===== config.mk =====
export PLATFORM = asap7
export DESIGN_NAME = imem_loader
export DESIGN_NICKNAME = d
export VERILOG_FILES = /design/src/rtl/imem_loader_pkg.sv /design/src/rtl/imem_loader_byte_assembler.sv /design/src/rtl/imem_loader.sv
export SDC_FILE = /design/constraint.sdc
export NUM_CORES = 1
export LEC_CHECK = 0
export ABC_AREA = 0
export BUFFER_PORTS_ARGS = -buffer_cell BUFx2_ASAP7_75t_R
export CORE_UTILIZATION = 45
export CORNER = BC
export CTS_BUF_LIST = BUFx4_ASAP7_75t_R
export CTS_CLUSTER_DIAMETER = 15
export DETAILED_ROUTE_END_ITERATION = 12
export HOLD_SLACK_MARGIN = 10.0
export PLACE_DENSITY_LB_ADDON = 0.15
export SLEW_MARGIN = 20
export SYNTH_ARGS = -nofsm -noshare
export SYNTH_HDL_FRONTEND = slang
export SYNTH_SLANG_ARGS = --single-unit

===== constraint.sdc =====
# times in ps, capacitances in fF
create_clock -name clk -period 470 [get_ports clk]
set_input_delay 94 -clock clk [delete_from_list [all_inputs] [get_ports clk]]
set_output_delay 94 -clock clk [all_outputs]
set_load 2 [all_outputs]

===== src/rtl/imem_loader_pkg.sv =====
// Shared constants and state encoding for the instruction-memory loader.
// Build option: IMEM_LOADER_CHECKSUM_EN adds the CHECK state (3-bit state).
package imem_loader_pkg;

  localparam logic [31:0] HALT_INSTR = 32'hFC00_0000;

`ifdef IMEM_LOADER_CHECKSUM_EN
  typedef enum logic [2:0] {
    IDLE  = 3'd0,
    LOAD  = 3'd1,
    WRITE = 3'd2,
    DONE  = 3'd3,
    CHECK = 3'd4
  } state_t;
`else
  typedef enum logic [1:0] {
    IDLE  = 2'd0,
    LOAD  = 2'd1,
    WRITE = 2'd2,
    DONE  = 2'd3
  } state_t;
`endif

endpackage


===== src/rtl/imem_loader_byte_assembler.sv =====
// Assembles MSB-first bytes into 32-bit words; word_complete pulses with the
// 4th byte and word_next carries the finished word in that same cycle.
module imem_loader_byte_assembler (
  input  logic        clk,
  input  logic        reset,
  input  logic        clear,
  input  logic        shift_en,
  input  logic [7:0]  byte_in,
  output logic [31:0] word_next,
  output logic        word_complete
);

  // Only the three newest bytes need storing: the fourth is taken straight
  // from byte_in when the word completes, so the top byte is never read back.
  logic [23:0] word_q;
  logic [1:0]  byte_cnt;

  assign word_next     = {word_q, byte_in};
  assign word_complete = shift_en && (byte_cnt == 2'd3);

  // Shift register and wrapping byte counter
  always_ff @(posedge clk) begin
    if (!reset || clear) begin
      word_q   <= '0;
      byte_cnt <= '0;
    end else if (shift_en) begin
      word_q   <= word_next[23:0];
      byte_cnt <= byte_cnt + 2'd1;
    end
  end

endmodule


===== src/rtl/imem_loader.sv =====
// Loads a byte stream into instruction memory word by word from address 0,
// stopping after the HALT word or on overflow of MEM_WORDS.
// Build option: IMEM_LOADER_CHECKSUM_EN (trailing XOR checksum byte).
module imem_loader
  import imem_loader_pkg::*;
#(
  parameter int unsigned MEM_WORDS  = 256,
  parameter int unsigned ADDR_WIDTH = 32
) (
  input  logic                        clk,
  input  logic                        reset,
  input  logic                        i_start,
  input  logic [7:0]                  i_rx_data,
  input  logic                        i_rx_valid,
  output logic                        o_rx_ready,
  output logic                        o_mem_we,
  output logic [ADDR_WIDTH-1:0]       o_mem_addr,
  output logic [31:0]                 o_mem_wdata,
  output logic                        o_busy,
  output logic                        o_done,
  output logic                        o_error,
  output logic [$clog2(MEM_WORDS):0]  o_word_count
);

  localparam int unsigned WC_W = $clog2(MEM_WORDS) + 1;
  localparam logic [WC_W-1:0] MAX_WC = WC_W'(MEM_WORDS);

  state_t      state, next_state;
  logic        start_load;
  logic        byte_accept;
  logic        shift_en;
  logic        word_complete;
  logic        overflow;
  logic [31:0] word_next;

  imem_loader_byte_assembler u_asm (
    .clk           (clk),
    .reset         (reset),
    .clear         (start_load),
    .shift_en      (shift_en),
    .byte_in       (i_rx_data),
    .word_next     (word_next),
    .word_complete (word_complete)
  );

  assign start_load  = i_start && ((state == IDLE) || (state == DONE));
  assign byte_accept = i_rx_valid && o_rx_ready;
  assign shift_en    = byte_accept && (state == LOAD);
  assign overflow    = word_complete && (o_word_count == MAX_WC);

  // State register
  always_ff @(posedge clk) begin
    if (!reset) state <= IDLE;
    else        state <= next_state;
  end

  // Next-state decode
  always_comb begin
    next_state = state;
    case (state)
      IDLE, DONE: if (start_load) next_state = LOAD;
      LOAD: begin
        if (word_complete) next_state = overflow ? DONE : WRITE;
      end
      WRITE: begin
        if (o_mem_wdata == HALT_INSTR) begin
`ifdef IMEM_LOADER_CHECKSUM_EN
          next_state = CHECK;
`else
          next_state = DONE;
`endif
        end else begin
          next_state = LOAD;
        end
      end
`ifdef IMEM_LOADER_CHECKSUM_EN
      CHECK: if (byte_accept) next_state = DONE;
`endif
      default: next_state = IDLE;
    endcase
  end

  // Byte handshake decodes directly from the current state
  always_comb begin
    o_rx_ready = (state == LOAD);
`ifdef IMEM_LOADER_CHECKSUM_EN
    if (state == CHECK) o_rx_ready = 1'b1;
`endif
  end

`ifdef IMEM_LOADER_CHECKSUM_EN
  logic [7:0] xor_sum;

  // Running XOR of every data byte of the current load
  always_ff @(posedge clk) begin
    if (!reset || start_load) xor_sum <= '0;
    else if (shift_en)        xor_sum <= xor_sum ^ i_rx_data;
  end
`endif

  // Registered outputs: status flags follow next_state so they line up with
  // the state they describe; memory address/data are captured on word completion.
  always_ff @(posedge clk) begin
    if (!reset) begin
      o_mem_we     <= 1'b0;
      o_mem_addr   <= '0;
      o_mem_wdata  <= '0;
      o_busy       <= 1'b0;
      o_done       <= 1'b0;
      o_error      <= 1'b0;
      o_word_count <= '0;
    end else begin
      o_mem_we <= (next_state == WRITE);
      o_done   <= (next_state == DONE);
`ifdef IMEM_LOADER_CHECKSUM_EN
      o_busy   <= (next_state == LOAD) || (next_state == WRITE) || (next_state == CHECK);
`else
      o_busy   <= (next_state == LOAD) || (next_state == WRITE);
`endif
      if (start_load) begin
        o_word_count <= '0;
        o_mem_addr   <= '0;
        o_error      <= 1'b0;
      end
      if ((state == LOAD) && word_complete) begin
        if (overflow) begin
          o_error <= 1'b1;
        end else begin
          o_mem_addr  <= ADDR_WIDTH'(o_word_count) << 2;
          o_mem_wdata <= word_next;
        end
      end
      if (state == WRITE) o_word_count <= o_word_count + WC_W'(1);
`ifdef IMEM_LOADER_CHECKSUM_EN
      if ((state == CHECK) && byte_accept && (i_rx_data != xor_sum)) o_error <= 1'b1;
`endif
    end
  end

endmodule


# Word level (Yosys, flattened, before mapping)
# Cells that the tools add are included.
totals:
  reg_bits: 105
  in_bits: 12
  out_inout_bits: 78
  word_cells: 49
classes:
  add_sub_neg: 2
  eq_ne: 9
  muxes: 13
  n_bitwise: 1
  n_reduce_logical: 14
ops:
  columns: ["operator", "count"]
  rows:
  - ["$mux W32", 3]
  - ["$eq A32 B32 Y1 const B", 1]
  - ["$mux W9", 2]
  - ["$eq A2 B2 Y1 const B", 5]
  - ["$add A9 B1 Y9 const B", 1]
  - ["$eq A9 B9 Y1 const B", 1]
  - ["$logic_and A1 B1 Y1", 6]
  - ["$mux W2", 3]
  - ["$pmux W2 S3", 1]
  - ["$eq A2 B1 Y1 const B", 2]
  - ["$mux W1", 4]
  - ["$logic_or A1 B1 Y1", 3]
  - ["$add A2 B1 Y2 const B", 1]
  - ["$logic_not A2 Y1", 1]
  - ["$reduce_and A2 Y1", 1]
  - ["$reduce_bool A2 Y1", 1]
  - ["$reduce_or A2 Y1", 1]
  - ["$logic_not A1 Y1", 1]
  - ["$not A1 Y1", 1]

# Logic depth before layout (Yosys ltp)
# Gate-level depths: netlist (run 1).
logic_depth:
  word_depth: 10
  mapped_depth: 7
  ltp_nobuf: 5

# Cells and area by module
# Synthesis (run 1) repeated with hierarchy kept, for this count alone.
hier_totals:
  hier_cells: 441
  hier_area_um2: 59.093
modules_own_cells:
  columns: ["module", "instances", "cells_each", "area_per_inst_um2", "seq_area_each_um2"]
  rows:
  - ["imem_loader", 1, 316, 43.113, 23.036]
  - ["imem_loader_byte_assembler", 1, 125, 15.980, 7.582]

# Least setup slack after synthesis (run 1)
# Ideal clock, no wire load.
synth_path:
  kind: "input -> register"
  startpoint: "input port i_rx_valid"
  endpoint: "register o_mem_wdata[16]"
  setup_ps: 10.1
  arrival_ps: 221.7
  required_ps: 459.9
  slack_ps: 238.2
  cell_stages: 6
  path_cell_list: "INVx1 > OR5x1 > BUFx3 > BUFx3 > OR3x1 > OA211x2"
synth_via:
  elab_chain_len: 6
synth_lines:
  columns: ["item", "line", "source"]
  rows:
  - ["from (decl)", "imem_loader.sv:14", "input logic i_rx_valid,"]
  - ["$logic_and A1 B1 Y1 *", "imem_loader.sv:47", "assign byte_accept = i_rx_valid && o_rx_ready;"]
  - ["$logic_and A1 B1 Y1 *", "imem_loader.sv:48", "assign shift_en = byte_accept && (state == LOAD);"]
  - ["$logic_and A1 B1 Y1 *", "imem_loader_byte_assembler.sv:19", "assign word_complete = shift_en && (byte_cnt == 2'd3);"]
  - ["$logic_and A1 B1 Y1", "imem_loader.sv:49", "assign overflow = word_complete && (o_word_count == MAX_WC);"]
  - ["$not A1 Y1 (no line)", null, null]
  - ["$reduce_and A2 Y1 (no line) *", null, null]
  - ["to (signal assigned)", "imem_loader.sv:130", "o_mem_wdata <= word_next;"]
  - ["to (decl)", "imem_loader.sv:18", "output logic [31:0] o_mem_wdata,"]
# Mark *: on every way between the ends. The rest lies on a longest branch, timed or not.
# A chain may end at the register's enable or synchronous reset.

# Worst setup path after layout (run 1)
layout_path:
  startpoint: "register o_word_count[5]"
  endpoint: "register o_mem_wdata[12]"
layout_via:
  elab_chain_len: 4
layout_lines:
  columns: ["item", "line", "source"]
  rows:
  - ["from (decl)", "imem_loader.sv:22", "output logic [$clog2(MEM_WORDS):0] o_word_count"]
  - ["from (signal assigned)", "imem_loader.sv:133", "if (state == WRITE) o_word_count <= o_word_count + WC_W'(1);"]
  - ["$eq A9 B9 Y1", "imem_loader.sv:49", null]
  - ["$logic_and A1 B1 Y1", "imem_loader.sv:49", null]
  - ["$not A1 Y1 (no line)", null, null]
  - ["$reduce_and A2 Y1 (no line)", null, null]
# Every way passes these cells.

==> flow_metrics.env, run 1 <==
export IMPL_outcome="completed"
export IMPL_syn_nets=468
export IMPL_fill_cells=736
export IMPL_worstSetupStartpoint="o_word_count[5]"
export IMPL_cts_setup_buffers=0
export IMPL_cts_resized=0
export IMPL_ys_types=32
export IMPL_worst_pin_slew_ps=193
export IMPL_ant_nets=0
export IMPL_dr_pass1_iters=4
export IMPL_pwr_share_seq=0.631
export IMPL_totalWireLength_um=1140
export IMPL_grt_max_degree=59
export IMPL_clock_skew_ps=3.67
export IMPL_hold_path_class="reg -> reg"
export IMPL_internal_power_uw=406
export IMPL_h_tree_depth=3
export IMPL_peakVddDrop_v=0.00246
export IMPL_dpl_cell_count=600
export IMPL_vias_per_cell=6.55
export IMPL_fin_area_um2=68.0
export IMPL_clkPwrFrac=0.320
export IMPL_setup_tns_ps=0
export IMPL_crit_arrival_ps=352
export IMPL_clkSinkCount=105
export IMPL_nets=539
export IMPL_critPathLaunchType="flop"
export IMPL_r2r_end="o_mem_wdata[12]"
export IMPL_p_sw_frac=0.254
export IMPL_timing_final_crit_period_ps=311
export IMPL_synth_cells=456
export IMPL_utilization=0.521
export IMPL_overflow=0
export IMPL_insertion_delay_ps=50
export IMPL_cts_tree="built"
export IMPL_ff2ff_setup_slack_ps=159
export IMPL_drc=0
export IMPL_grt_pass1_vias=3687
export IMPL_globalplace_congestion=0.521
export IMPL_dieWidth_um=13.5
export IMPL_hold_viol=0
export IMPL_clock_path_buffers=2
export IMPL_cts_reportedPaths_clkPinSlew_ps=22
export IMPL_syn_area_per_cell_um2=0.131
export IMPL_p_sw_uw=138
export IMPL_dp_hpwl_um=793
export IMPL_r2r_cells=5
export IMPL_wl_per_cell_um=1.84
export IMPL_num_antenna_cells=0
export IMPL_endpoint="o_mem_wdata[12]"
export IMPL_cp_max_fo=40
export IMPL_clockRootBuffer="BUFx4"
export IMPL_grt_pass1_wl_um=1810
export IMPL_endpoint_kind="flop"
export IMPL_dieArea_um2=183
export IMPL_io_buffers=89
export IMPL_p_leak_uw=0.0449
export IMPL_initial_utilization=0.460
export IMPL_required_ps=511
export IMPL_multiInputGateArea_um2=22.5
export IMPL_seqCellArea_um2=30.6
export IMPL_area_growth_syn_to_layout_pct=13.4
export IMPL_fmax_ghz=3.22
export IMPL_stdcell_count=616
export IMPL_maxCapViolations=0
export IMPL_slew_headroom=0.397
export IMPL_r2r_start="o_word_count[5]"
export IMPL_dpl_cell_area_um2=66.5
export IMPL_period_share=0.662
export IMPL_io_pin_count=90
export IMPL_vias=4036
export IMPL_synth_seq_cells=105
export IMPL_netlist_area_um2=60.0
export IMPL_drtIter0Drc=102
export IMPL_rows=42
export IMPL_drv_slew=0
export IMPL_ys_seq_area_frac=0.511
export IMPL_cts_hold_buf=0
export IMPL_die_h_um=13.5
export IMPL_pwr_share_comb=0.049
export IMPL_crit_type="reg -> reg"
export IMPL_powerDensity_nw_per_um2=7990
export IMPL_drive_gt1_frac=0.359
export IMPL_rsz0062_at_grt="no"
export IMPL_setup_viol=0
export IMPL_yosysWarnings=1
export IMPL_cts_buffers=9
export IMPL_grtUsageTotal=0.0781
export IMPL_core_area_um2=130
stage by stage:
stage	power [uW]	hold slack (ps)	setup slack (ps)
2_1_floorplan	380	41.9	238
3_3_place_gp	383	40.3	167
3_5_place_dp	384	40.4	164
4_1_cts	546	41.4	165
5_1_grt	557	43.0	148
6_report	544	41.1	159
worst max-delay path, cell delays in order, from the launching register on:
cell	delay [ps]
DFFHQNx1	54
AND4x2	32
AND3x1	78
NOR2x2	81
NAND2x1	21
OA211x2	22
cell usage in the layout, fill, tap and decap left out, types with 2 or more instances in the layout:
master and count:
AOI21x1 5, AO21x1 7, AND4x1 8, AO21x2 3, NAND2x1 38, OA211x2 60
NOR2x1 2, OA21x2 2, AND3x1 28, OR2x2 3, INVx1 97, AND5x1 2
BUFx2 89, INVx6 2, INVx3 4, OR4x2 2, DFFHQNx1 105, AO32x1 9
OAI21x1 4, BUFx4 9, NOR3x1 2, OR3x1 30, AO22x1 2, INVx2 2
AND2x2 9
area by class of cell:
type | instances | share of cell area
Multi-Input combinational cell | 222 | 0.331
Sequential cell | 105 | 0.450
Clock buffer | 9 | 0.0135
Tap cell | 84 | 0.0360
Inverter | 99 | 0.0647
Timing Repair Buffer | 90 | 0.0967
Clock inverter | 7 | 0.00836
cell usage after synthesis, drive strengths merged:
master	number	share of area
OR3	31	0.046
AND5	2	0.0039
NOR3	2	0.0054
AND2	9	0.013
AO21	10	0.015
OR2	3	0.0044
OA211	60	0.12
DFFHQN	105	0.51
OR5	1	0.0019
OAI21	4	0.0078
OR4	3	0.0056
BUF	30	0.041
AO32	9	0.018
NOR2	3	0.0054
AOI21	5	0.0097
XNOR2	1	0.0027
AND4	9	0.016
AND3	28	0.041
INV	99	0.073
OA21	2	0.0034
AO22	2	0.0044
NAND2	38	0.055
power groups by stage:
stage | Sequential, uW | Clock (uW) | Combinational [uW]
6_report | 343 | 174 | 26.5
5_1_grt | 344 | 186 | 28.1
4_1_cts | 343 | 177 | 26.7
3_5_place_dp | 357 | 0 | 26.6
3_3_place_gp | 357 | 0 | 26.3
2_1_floorplan | 356 | 0 | 23.7
cells by family after synthesis:
kind of cell,after synthesis,share of synthesized area
AOI/OAI and AO/OA,92,0.175
buffers and inverters,129,0.114
and+or+nand+nor,129,0.197
xor gates and xnor gates,1,0.00268
DFF,105,0.511
state kept, by name (all words and copies together) (netlist names), 2 cells and up:
| name | count |
|---|---|
| o_mem_addr | 32 |
| o_mem_wdata | 32 |
| o_word_count | 9 |
| state | 2 |
| u_asm.byte_cnt | 2 |
| u_asm.word_q | 24 |
how the worst min path moves through the flow:
stage                            endpoint  depth (start not counted)            start
final                      o_mem_addr[19]                          2   o_mem_addr[19]
after global routing       o_mem_addr[11]                          2   o_mem_addr[11]
after CTS                   o_mem_addr[0]                          2    o_mem_addr[0]
after detailed placement   o_mem_addr[18]                          2   o_mem_addr[18]
after global placement     o_mem_addr[14]                          2   o_mem_addr[14]
after floorplan           o_word_count[8]                          1  o_word_count[8]
routing by layer:
layer | wire [um] | track usage | up-vias | part of all wire
M1 | - | - | 1650 | -
M2 | 482 | 0.188 | 2085 | 0.42
M3 | 508 | 0.137 | 230 | 0.45
M4 | 90 | 0.0263 | 69 | 0.079
M5 | 54 | 0.0355 | 2 | 0.048
M6 | 0 | 0 | 0 | 0
M7 | 0 | 0 | - | 0
(Power assumes the default switching activity.)
==> run 2, diff against run 1 <==
==> constraint.sdc (replaced) <==
# times in ps, capacitances in fF
create_clock -name clk -period 290 [get_ports clk]
set_input_delay 58 -clock clk [delete_from_list [all_inputs] [get_ports clk]]
set_output_delay 58 -clock clk [all_outputs]
set_load 2 [all_outputs]
==> flow_metrics.env, run 2 (synthesis results as in run 1) <==
export IMPL_clockRootBuffer="BUFx4"
export IMPL_drv_slew=0
export IMPL_cts_resized=0
export IMPL_hold_viol=0
export IMPL_endpoint_kind="flop"
export IMPL_grt_max_degree=41
export IMPL_grtUsageTotal=0.0790
export IMPL_drc=0
export IMPL_slew_headroom=0.736
export IMPL_cts_reportedPaths_clkPinSlew_ps=23
export IMPL_dp_hpwl_um=830
export IMPL_vias_per_cell=6.61
export IMPL_area_growth_syn_to_layout_pct=15.5
export IMPL_crit_type="reg -> reg"
export IMPL_totalWireLength_um=1170
export IMPL_final_common_cell="DFFHQNx1"
export IMPL_peakVddDrop_v=0.00426
export IMPL_ant_nets=0
export IMPL_clkSinkCount=105
export IMPL_hold_slack_ps=27.0
export IMPL_die_h_um=13.5
export IMPL_num_antenna_cells=0
export IMPL_rows=42
export IMPL_required_ps=332
export IMPL_dr_pass1_iters=4
export IMPL_io_buffers=89
export IMPL_grt_pass1_wl_um=1830
export IMPL_io_pin_count=90
export IMPL_dieArea_um2=183
export IMPL_period_share=0.779
export IMPL_r2r_end="o_mem_addr[9]"
export IMPL_holdCritStartpoint="i_rx_data[5]"
export IMPL_h_tree_depth=3
export IMPL_use_m4=0.0269
export IMPL_grt_pass1_vias=3794
export IMPL_wl_per_cell_um=1.86
export IMPL_outcome="completed"
export IMPL_grtUsagem3=0.141
export IMPL_setup_tns_ps=0
export IMPL_busiest_layer="M2"
export IMPL_ff2ff_setup_slack_ps=64
export IMPL_clock_skew_ps=3.84
export IMPL_r2r_start="state[1]"
export IMPL_whs_endpoint="u_asm.word_q[5]"
export IMPL_r2r_cells=6
export IMPL_cts_buffers=9
export IMPL_drtIter0Drc=97
export IMPL_initial_utilization=0.460
export IMPL_insertion_delay_ps=50
export IMPL_crit_arrival_ps=268
export IMPL_drive_gt1_frac=0.371
export IMPL_maxCapViolations=0
export IMPL_globalplace_congestion=0.535
export IMPL_core_area_um2=130
export IMPL_clock_path_buffers=2
export IMPL_most_common_layout_cells="DFFHQNx1 (105), INVx1 (97), BUFx2 (89)"
export IMPL_critPathLaunchType="flop"
export IMPL_dieWidth_um=13.5
export IMPL_cts_setup_buffers=0
export IMPL_worst_pin_slew_ps=84.4
export IMPL_overflow=0
export IMPL_rsz0062_at_grt="no"
export IMPL_timing_final_crit_period_ps=226
export IMPL_vias=4135
export IMPL_use_m2=0.186
export IMPL_hold_path_class="in -> reg"
export IMPL_nets=549
export IMPL_cts_tree="built"
export IMPL_reg_largest_list="o_mem_addr (32), o_mem_wdata (32), u_asm.word_q (24)"
export IMPL_cp_max_fo=26
export IMPL_holdPathStages=2
export IMPL_setup_viol=0
export IMPL_cts_hold_buf=0
export IMPL_p_leak_uw=0.0461
export IMPL_fmax_ghz=4.42
export IMPL_powerDensity_nw_per_um2=12800
## run 2: cell count changes in the layout (fill, tap and decap cells not counted)
| cell | previous run | this run |
|---|---|---|
| BUFx3 | 1 | 9 |
| BUFx4 | 9 | 10 |
| BUFx6f | 0 | 2 |
| CKINVDCx5p33 | 0 | 1 |
| INVx2 | 2 | 1 |
| INVx3 | 4 | 2 |
| INVx4 | 1 | 3 |
| INVx5 | 0 | 1 |
| INVx6 | 2 | 0 |
## run 2: report_power, final
group | internal, uW | switching, uW | total, uW
clock network | 96.7 | 192 | 288
logic | 18.3 | 25.9 | 44.3
registers | 550 | 5.89 | 556
## run 2: metrics by stage
step           power (uW)  instances  area (um^2)  utilization  setup WS [ps]
3_3_place_gp          622        610         67.5        0.518           50.6
3_5_place_dp          623        610         67.5        0.518           48.6
6_report              889        626         69.3        0.531           63.9
4_1_cts               894        626         69.3        0.531           66.1
2_1_floorplan         616        456         60.0            -           94.2
5_1_grt               911        626         69.3        0.531           57.7
## run 2: cell type report
| class | count | area, um^2 |
|---|---|---|
| clock buffer | 10 | 1.02 |
| tap | 84 | 2.45 |
| clock inverter | 6 | 0.729 |
| multi-input combinational | 222 | 22.5 |
| sequential | 105 | 30.6 |
| fill | 720 | 61.2 |
| inverter | 99 | 4.40 |
| timing repair buffer | 100 | 7.57 |
## run 2: layer usage
layer	up-vias	wire, um
M6	0	0
M5	0	62
M3	229	504
M7	-	0
M2	2166	508
M4	70	90
M1	1670	-
## run 2: critical path: stages, from the launching register on
cell and delay, ps:
DFFHQNx1 59, INVx4 10, OR5x1 44, BUFx3 35, OR3x1 31, INVx3 12, AO32x1 21
## run 2: worst max path at each step
stage,slack [ps],end,startpoint
finish,64,o_mem_addr[9],state[1]
global placement,51,o_mem_addr[9],i_rx_valid
CTS,66,o_mem_addr[4],state[1]
detailed placement,49,o_mem_addr[5],i_rx_valid
floorplan,94,o_mem_wdata[16],i_rx_valid
global route,58,o_mem_addr[2],state[1]
==> run 3, diff against run 2 <==
==> constraint.sdc (replaced) <==
# times in ps, capacitances in fF
create_clock -name clk -period 220 [get_ports clk]
set_input_delay 44 -clock clk [delete_from_list [all_inputs] [get_ports clk]]
set_output_delay 44 -clock clk [all_outputs]
set_load 2 [all_outputs]
==> flow_metrics.env, run 3 (synthesis results as in run 1) <==
export IMPL_cp_max_fo=5
export IMPL_dieArea_um2=183
export IMPL_drv_slew=0
export IMPL_cts_hold_buf=0
export IMPL_endpoint_kind="output port"
export IMPL_wl_per_cell_um=1.82
export IMPL_core_area_um2=130
export IMPL_timing_final_crit_period_ps=208
export IMPL_ant_nets=0
export IMPL_io_pin_count=90
export IMPL_vias_per_cell=6.61
export IMPL_cts_buffers=9
export IMPL_powerDensity_nw_per_um2=16900
export IMPL_area_growth_syn_to_layout_pct=17.2
export IMPL_dp_hpwl_um=843
export IMPL_holdCritStartpoint="i_rx_data[3]"
export IMPL_initial_utilization=0.460
export IMPL_dpl_cell_count=620
export IMPL_num_antenna_cells=0
export IMPL_most_common_layout_cells="DFFHQNx1 (105), INVx1 (97), BUFx2 (91)"
export IMPL_cts_resized=0
export IMPL_cts_tree="built"
export IMPL_drtIter0Drc=120
export IMPL_crit_chain="BUFx3 > INVx1 > AND2x2 > BUFx2"
export IMPL_drc=0
export IMPL_clock_path_buffers=2
export IMPL_route_m4_wl_um=89
export IMPL_stdcell_count=638
export IMPL_grtUsageTotal=0.0781
export IMPL_clock_skew_ps=3.71
export IMPL_cts_setup_buffers=0
export IMPL_worstSetupStartpoint="state[0]"
export IMPL_critPathLaunchType="flop"
export IMPL_cts_reportedPaths_clkPinSlew_ps=24
export IMPL_fmax_ghz=4.81
export IMPL_hold_path_class="in -> reg"
export IMPL_hold_viol=0
export IMPL_slew_headroom=0.823
export IMPL_globalplace_congestion=0.543
export IMPL_outcome="completed"
export IMPL_r2r_start="o_word_count[1]"
export IMPL_period_share=0.945
export IMPL_maxCapViolations=0
export IMPL_setup_tns_ps=0
export IMPL_cp_top_family="flip-flops"
export IMPL_setup_viol=0
export IMPL_totalWireLength_um=1160
export IMPL_drive_gt1_frac=0.384
export IMPL_grt_pass1_vias=3878
export IMPL_worst_pin_slew_ps=56.7
export IMPL_clockRootBuffer="BUFx4"
export IMPL_crit_type="reg -> out"
export IMPL_die_h_um=13.5
export IMPL_insertion_delay_ps=50
export IMPL_p_leak_uw=0.0477
export IMPL_h_tree_depth=3
export IMPL_nets=561
export IMPL_grt_max_degree=32
export IMPL_rows=42
export IMPL_slowest_delay_ps=52
export IMPL_dieWidth_um=13.5
export IMPL_required_ps=176
export IMPL_route_layer_m2_wl_um=506
export IMPL_crit_arrival_ps=164
export IMPL_dr_pass1_iters=2
export IMPL_io_buffers=89
export IMPL_overflow=0
export IMPL_rsz0062_at_grt="no"
export IMPL_vias=4214
export IMPL_peakVddDrop_v=0.00594
export IMPL_final_common_cell="DFFHQNx1"
export IMPL_clkSinkCount=105
export IMPL_crit_buf_inv=3
export IMPL_crit_path_top_delay_cell="DFFHQNx1"
export IMPL_m3_wirelength_um=504
export IMPL_grt_pass1_wl_um=1820
export IMPL_reg_largest_list="o_mem_addr (32), o_mem_wdata (32), u_asm.word_q (24)"
-- run 3: cell types whose count changed in the layout (fill, tap and decap cells not counted), moves of 2 or more --
cell and delta:
BUFx3 +8, BUFx2 +2, BUFx6f +2, INVx5 +2
-- run 3: final timing paths --
path | endpoint | slack (ps) | depth (start not counted)
min reg2reg | o_mem_addr[11] | 41 | 2
max | o_rx_ready | 12 | 4
max reg2reg | o_mem_addr[27] | 12 | 5
min | u_asm.word_q[3] | 14 | 2
-- run 3: per-stage QoR --
| step | hold slack (ps) | util | setup slack [ps] | power, uW | area [um^2] |
|---|---|---|---|---|---|
| 2_1_floorplan | 41.9 | - | 27.3 | 811 | 60.0 |
| 3_3_place_gp | 40.5 | 0.525 | 11.8 | 823 | 68.5 |
| 3_5_place_dp | 40.4 | 0.525 | 8.06 | 824 | 68.5 |
| 4_1_cts | 11.5 | 0.537 | 11.2 | 1190 | 70.1 |
| 5_1_grt | 10.1 | 0.539 | 5.51 | 1210 | 70.2 |
| 6_report | 13.5 | 0.539 | 12.0 | 1180 | 70.2 |
-- run 3: layout make-up --
type	count	area, um^2
Clock buffer	9	0.919
Clock inverter	7	0.671
Fill cell	735	60.2
Inverter	99	4.40
Multi-Input combinational cell	222	22.5
Sequential cell	105	30.6
Tap cell	84	2.45
Timing Repair Buffer	112	8.70
-- run 3: per-layer routing --
metal / GRT usage / share of wire / vias to the layer above
M5: 0.0362 / 0.053 / 0
M7: 0 / 0 / -
M1: - / - / 1694
M6: 0 / 0 / 0
M2: 0.184 / 0.44 / 2245
M4: 0.0287 / 0.077 / 67
M3: 0.138 / 0.43 / 208
-- run 3: report_power, final --
part | internal (uW) | leakage [uW] | total [uW] | switching [uW]
logic | 26.7 | 0.0292 | 62.4 | 35.6
registers | 725 | 0.0173 | 732 | 7.15
clock network | 123 | 0.00121 | 389 | 266
